## src/rtl/dmem_responder.sv

```systemverilog
// dmem_responder: word-wide data-memory responder for the CPU load/store port.
// A valid/ready request is accepted in IDLE, held for LATENCY wait states, then
// answered with read data (loads) or an acknowledgement (stores) plus an error
// flag. Out-of-range accesses are never written and read back as 0.
//
// Optional feature macro: DMEM_MISALIGN_CHECK_EN
//   defined   -> req_addr_i[1:0] != 0 is also flagged as an error
//   undefined -> low address bits are ignored (access to the containing word)
//
// Ports:
//   clk_i, rst_i                 rising-edge clock, synchronous active-high reset
//   req_valid_i / req_ready_o    request handshake
//   req_we_i, req_addr_i, req_wdata_i   store flag, byte address, store data
//   resp_valid_o / resp_ready_i  response handshake
//   resp_rdata_o, resp_err_o     load data (0 for stores/errors), error flag
`timescale 1ns/1ps
module dmem_responder #(
    parameter int unsigned DEPTH   = 128,
    parameter int unsigned LATENCY = 2
) (
    input  logic        clk_i,
    input  logic        rst_i,
    input  logic        req_valid_i,
    output logic        req_ready_o,
    input  logic        req_we_i,
    input  logic [31:0] req_addr_i,
    input  logic [31:0] req_wdata_i,
    output logic        resp_valid_o,
    input  logic        resp_ready_i,
    output logic [31:0] resp_rdata_o,
    output logic        resp_err_o
);
    localparam int unsigned AW = $clog2(DEPTH);
    localparam int unsigned CW = 4;
    localparam bit ZERO_LAT = (LATENCY == 0);

    localparam logic [1:0] S_IDLE = 2'd0;
    localparam logic [1:0] S_WAIT = 2'd1;
    localparam logic [1:0] S_RESP = 2'd2;

    logic [1:0]    state_q, state_d;
    logic [CW-1:0] cnt_q, cnt_d;
    logic          ready_q, valid_q;
    logic [31:0]   rdata_q, rdata_d;
    logic          rerr_q, rerr_d;

    logic          we_q;
    logic [AW-1:0] idx_q;
    logic [31:0]   wdata_q;
    logic          err_q;

    logic [31:0]   mem_q [DEPTH];

    logic          accept_c;
    logic          req_err_c;
    logic          acc_c;
    logic          acc_we_c;
    logic          acc_err_c;
    logic [AW-1:0] acc_idx_c;
    logic [31:0]   acc_wdata_c;

    assign accept_c = (state_q == S_IDLE) && req_valid_i;

    // Request error: beyond the array (and optionally misaligned)
`ifdef DMEM_MISALIGN_CHECK_EN
    assign req_err_c = (req_addr_i[31:AW+2] != '0) || (req_addr_i[1:0] != 2'b00);
`else
    logic unused_c;
    assign unused_c  = ^req_addr_i[1:0];
    assign req_err_c = (req_addr_i[31:AW+2] != '0);
`endif

    // Access point: the acceptance edge when there are no wait states,
    // otherwise the last WAIT cycle using the captured request.
    assign acc_c       = ZERO_LAT ? accept_c : ((state_q == S_WAIT) && (cnt_q == CW'(1)));
    assign acc_we_c    = ZERO_LAT ? req_we_i : we_q;
    assign acc_err_c   = ZERO_LAT ? req_err_c : err_q;
    assign acc_idx_c   = ZERO_LAT ? req_addr_i[AW+1:2] : idx_q;
    assign acc_wdata_c = ZERO_LAT ? req_wdata_i : wdata_q;

    // Next-state and response data
    always_comb begin
        state_d = state_q;
        cnt_d   = cnt_q;
        rdata_d = rdata_q;
        rerr_d  = rerr_q;
        case (state_q)
            S_IDLE: begin
                if (req_valid_i) begin
                    cnt_d   = CW'(LATENCY);
                    state_d = ZERO_LAT ? S_RESP : S_WAIT;
                end
            end
            S_WAIT: begin
                cnt_d = cnt_q - CW'(1);
                if (cnt_q == CW'(1)) begin
                    state_d = S_RESP;
                end
            end
            S_RESP: begin
                if (resp_ready_i) begin
                    state_d = S_IDLE;
                    rdata_d = '0;
                    rerr_d  = 1'b0;
                end
            end
            default: state_d = S_IDLE;
        endcase
        if (acc_c) begin
            rdata_d = (acc_we_c || acc_err_c) ? '0 : mem_q[acc_idx_c];
            rerr_d  = acc_err_c;
        end
    end

    // State, handshake outputs and captured request
    always_ff @(posedge clk_i) begin
        if (rst_i) begin
            state_q <= S_IDLE;
            cnt_q   <= '0;
            ready_q <= 1'b1;
            valid_q <= 1'b0;
            rdata_q <= '0;
            rerr_q  <= 1'b0;
            we_q    <= 1'b0;
            idx_q   <= '0;
            wdata_q <= '0;
            err_q   <= 1'b0;
        end else begin
            state_q <= state_d;
            cnt_q   <= cnt_d;
            ready_q <= (state_d == S_IDLE);
            valid_q <= (state_d == S_RESP);
            rdata_q <= rdata_d;
            rerr_q  <= rerr_d;
            if (accept_c) begin
                we_q    <= req_we_i;
                idx_q   <= req_addr_i[AW+1:2];
                wdata_q <= req_wdata_i;
                err_q   <= req_err_c;
            end
        end
    end

    // Storage array: not reset; a reset edge suppresses a pending commit
    always_ff @(posedge clk_i) begin
        if (!rst_i && acc_c && acc_we_c && !acc_err_c) begin
            mem_q[acc_idx_c] <= acc_wdata_c;
        end
    end

    assign req_ready_o  = ready_q;
    assign resp_valid_o = valid_q;
    assign resp_rdata_o = rdata_q;
    assign resp_err_o   = rerr_q;

endmodule

```

## config.mk

```make
export PLATFORM = asap7
export DESIGN_NAME = dmem_responder
export DESIGN_NICKNAME = d
export VERILOG_FILES = /design/src/rtl/dmem_responder.sv
export SDC_FILE = /design/constraint.sdc
export NUM_CORES = 2
export LEC_CHECK = 0
export BUFFER_PORTS_ARGS = -buffer_cell BUFx3_ASAP7_75t_R
export CAP_MARGIN = 20
export CORE_MARGIN = 1.5
export CORE_UTILIZATION = 40
export CORNER = WC
export CTS_BUF_LIST = BUFx8_ASAP7_75t_R
export CTS_CLUSTER_SIZE = 8
export DETAILED_ROUTE_END_ITERATION = 16
export PLACE_DENSITY_LB_ADDON = 0.25
export SYNTH_ARGS = -nofsm -noshare
export SYNTH_HDL_FRONTEND = slang
export SYNTH_SLANG_ARGS = --single-unit
```

## constraint.sdc

```tcl
# times in ps, capacitances in fF
create_clock -name clk_i -period 722 [get_ports clk_i]
set_input_delay 144.4 -clock clk_i [delete_from_list [all_inputs] [get_ports clk_i]]
set_output_delay 144.4 -clock clk_i [all_outputs]
set_load 1 [all_outputs]
```

==> run_results.csv <==
group,metric,value,unit
outcome,run_status,"finished with violations",
outcome,violations,"negative setup slack",
logic_synthesis,synthArstFlopShare,0,%
timing,finalSetupViolations,3,
routing,drc,0,
layout,postLayoutCoreUtil,41.88,%
timing,period_share,101.3,%
clock_network,cts-root-buf,"BUFx8",
logic_synthesis,syn_inst,21286,
floorplanning,core_area,7215,sq um
routing,first_pass_iters,5,
routing,drt_first_iter_violations,4131,
routing,m3_length,44310,microns
timing,finalClockSkew,22.75,ps
global_route,grt_pass1_wl,124600,microns
clock_network,cts_sinks,4184,
logic_synthesis,synth_top_cell_by_area,"DFFHQNx1",
layout,finalNetCount,21214,
critical_path,reg2regPathDepth,10,
timing,grt_setup_unrepaired,"yes",
timing,min_period,731.7,ps
critical_path,path_class,"flop to flop",
logic_synthesis,synth_cell_types,45,
logic_synthesis,synthesis.nets,21355,
placed_design,portBuffers,101,
floorplanning,die_h,88.17,microns
critical_path,endpoint_kind,"flop",
clock_network,clkTransAtPathRegs,21,ps
logic_synthesis,ys_seq_area_share,42.05,%
layout,regArea,1221,sq um
power,p_switching,2.986,mW
timing,hold_viol_final,0,
floorplanning,die_area,7773,sq um
critical_path,worstPathRequired,917,ps
logic_synthesis,synth_most_common_cell,"DFFHQNx1",
floorplanning,io_pins,104,
routing,wl_m2,33400,microns
critical_path,r2r_slack,-10,ps
global_route,grt_use_total,13.48,%
logic_synthesis,yosysWarnings,1,
logic_synthesis,netlist_area,2901,sq um
timing,fmax,1367,MHz
power,swShare,26.60,%
job,drv_cap,0,
logic_synthesis,ys_top_cells_by_count,"DFFHQNx1, AOI21x1, AND2x2",
critical_path,slowest_stage,"DFFHQNx3",
layout,fillCellCount,34205,
global_route,grt_max_degree,77,
timing,slew_viol_final,0,
routing,dr_wl_m4,10480,microns
floorplanning,fp.dieW,88.17,microns
layout,final_cells,22361,
hold_path,hp-class,"input pin to flop",
clock_network,clock_latency,229,ps
power,powerDensity,3715,nW/um^2
power,intPower,8.196,mW
timing,worst_pin_slew,306.8,ps
layout,diodes,0,
routing,wire_per_inst,4.073,microns
logic_synthesis,synth_top_area_share,42.05,%
power,pwr-share-comb,13.3,%
layout,multi_input_area,1472,sq um
logic_synthesis,synthTopCellsByArea,"DFFHQNx1, AOI21x1, AND2x2, NAND2x1, OA211x2",
placed_design,hpwl,61190,microns
clock_network,cts_tree,"built",
critical_path,critPathMaxFanout,35,
floorplanning,num_rows,314,
placed_design,gp_congestion,0.6198,
placed_design,dp_cells,21522,
global_route,grt_pass1_vias,174630,
power,seqPwrFrac,49.0,%
hold_path,whs_path_depth,3,
critical_path,arrival,926,ps
clock_network,cts_buffer_depth,4,
timing,slew_headroom,4.135,%
routing,wirelength,91090,microns
routing,via_count,206993,
power,clockPowerShare,37.7,%
placed_design,placed_area,2896,sq um
clock_network,numCtsBuffers,596,
logic_synthesis,ys_ff_latch,4184,
hold_path,hold_path_end,"acc_idx_c[6]",
critical_path,critPathMaxStageDelay,135,ps
clock_network,htree_levels,6,
timing,worst_slack,-9.654,ps
critical_path,r2r-end,"resp_rdata_o[13]",
global_route,grt-ovfl-total,0,
routing,via_per_inst,9.257,
layout,finalInstanceArea,3022,sq um
critical_path,worstPathCellList,"BUFx6f > BUFx6f > BUFx12f > OR2x2 > OA211x2 > AOI211x1 > OR4x1 > AO32x1 > AND3x1 > OR2x2",
logic_synthesis,avgSynthCellArea,0.1363,sq um
layout,drive_gt1_share,38.64,%
layout,area_growth,4.152,%
routing,antenna_left,0,
power,ir_drop,0.001915,V
hold_path,min_from,"req_addr_i[8]",
floorplanning,start_util,40.21,%
critical_path,startpoint_type,"flop",
logic_synthesis,synth_ff_type,"DFFHQNx1",
power,leakagePower,42940,nW
==> worst max path at each step <==
stage / from / to / slack, ps
2_1_floorplan: rst_i / mem_q[7][28] / 170
3_3_place_gp: flop / resp_rdata_o[21] / -20
3_5_place_dp: flop / resp_rdata_o[21] / -21
4_1_cts: flop / resp_rdata_o[8] / 1
5_1_grt: flop / resp_rdata_o[8] / -3
6_report: flop / resp_rdata_o[13] / -10
==> cell families (layout without fill, tap and decap cells) <==
kind of cell    after synthesis  count (layout)  share of synthesized area, %
flops                      4184            4184                         42.05
buf+inv                    2978            2950                         7.213
xor+xnor                      1               1                      0.005528
simple gates               6912            6913                         21.12
compound gates             7211            7211                         29.61
==> repair_timing <==
action,4_1_cts,5_1_grt
hold endpoints to repair,44,0
resized for setup,0,25
pin swaps,0,2
gates cloned,0,1
endpoints found under the setup margin,20,75
setup buffers,4,7
hold buffers,115,0
==> power by group through the flow <==
stage | clock network, mW | registers [mW] | logic (mW)
after floorplan | 0 | 5.62 | 1.08
after CTS | 4.23 | 5.50 | 1.47
final | 4.24 | 5.50 | 1.49
after global placement | 0 | 5.67 | 1.46
after global routing | 4.44 | 5.50 | 1.52
after detailed placement | 0 | 5.67 | 1.45
==> area by class of cell <==
class | count | area share (%)
multi-input cells | 14125 | 48.72
well taps | 1102 | 1.063
flip-flops and latches | 4184 | 40.41
clock inverters | 107 | 0.2948
clock buffers | 605 | 3.503
inverters | 713 | 1.057
repair buffers | 1525 | 4.952
==> worst max-delay path: cells and delay by family (launching register included) <==
kind | cells | cell delay, ps
AO/OA/AOI/OAI | 3 | 157
buffers and inverters | 3 | 161
flip-flops | 1 | 135
AND/OR/NAND/NOR | 4 | 202
==> layer usage <==
metal,global-route usage (%),vias up,part of all wire [%]
M7,0.08724,-,0.083
M6,0.07589,10,0.080
M4,3.984,1536,12
M2,31.07,120046,37
M3,27.77,13191,49
M5,2.582,38,3.0
M1,-,72172,-
==> registers in the layout, indices dropped and copies added (netlist names), named ones only <==
signal        cells
mem_q          4096
acc_wdata_c      32
resp_rdata_o     32
acc_idx_c         7
cnt_q             4
state_q           2
acc_err_c         1
acc_we_c          1
req_ready_o       1
resp_err_o        1
==> layout by cell type (no fill, tap or decap), types with 37 or more instances in the layout <==
cell type and count:
OR4x1 162, AO221x1 132, NAND2x1 1536, AO21x1 618, INVx1 757, OR2x2 755
BUFx6f 369, OA33x2 119, BUFx2 661, BUFx3 366, AO33x2 77, BUFx8 605
OAI21x1 401, BUFx5 122, AOI211x1 403, AO32x1 58, DFFHQNx3 37, AND3x1 1077
OA21x2 529, OR3x1 76, OA221x2 63, AND2x4 47, AOI21x1 3623, AND2x2 3194
OA211x2 1108, DFFHQNx1 4145
==> stage by stage <==
stage          hold slack (ps)  setup TNS (ps)  setup slack, ps  total power [mW]
2_1_floorplan            74.05               0            170.5             6.697
3_3_place_gp             75.63          -59.40           -20.19             7.127
5_1_grt                  6.358          -8.095           -2.838             11.45
3_5_place_dp             76.64          -58.29           -21.24             7.126
6_report                 25.52          -21.22           -9.654             11.22
4_1_cts                 0.8810               0            1.487             11.20
Power figures use the tool's default switching activity.
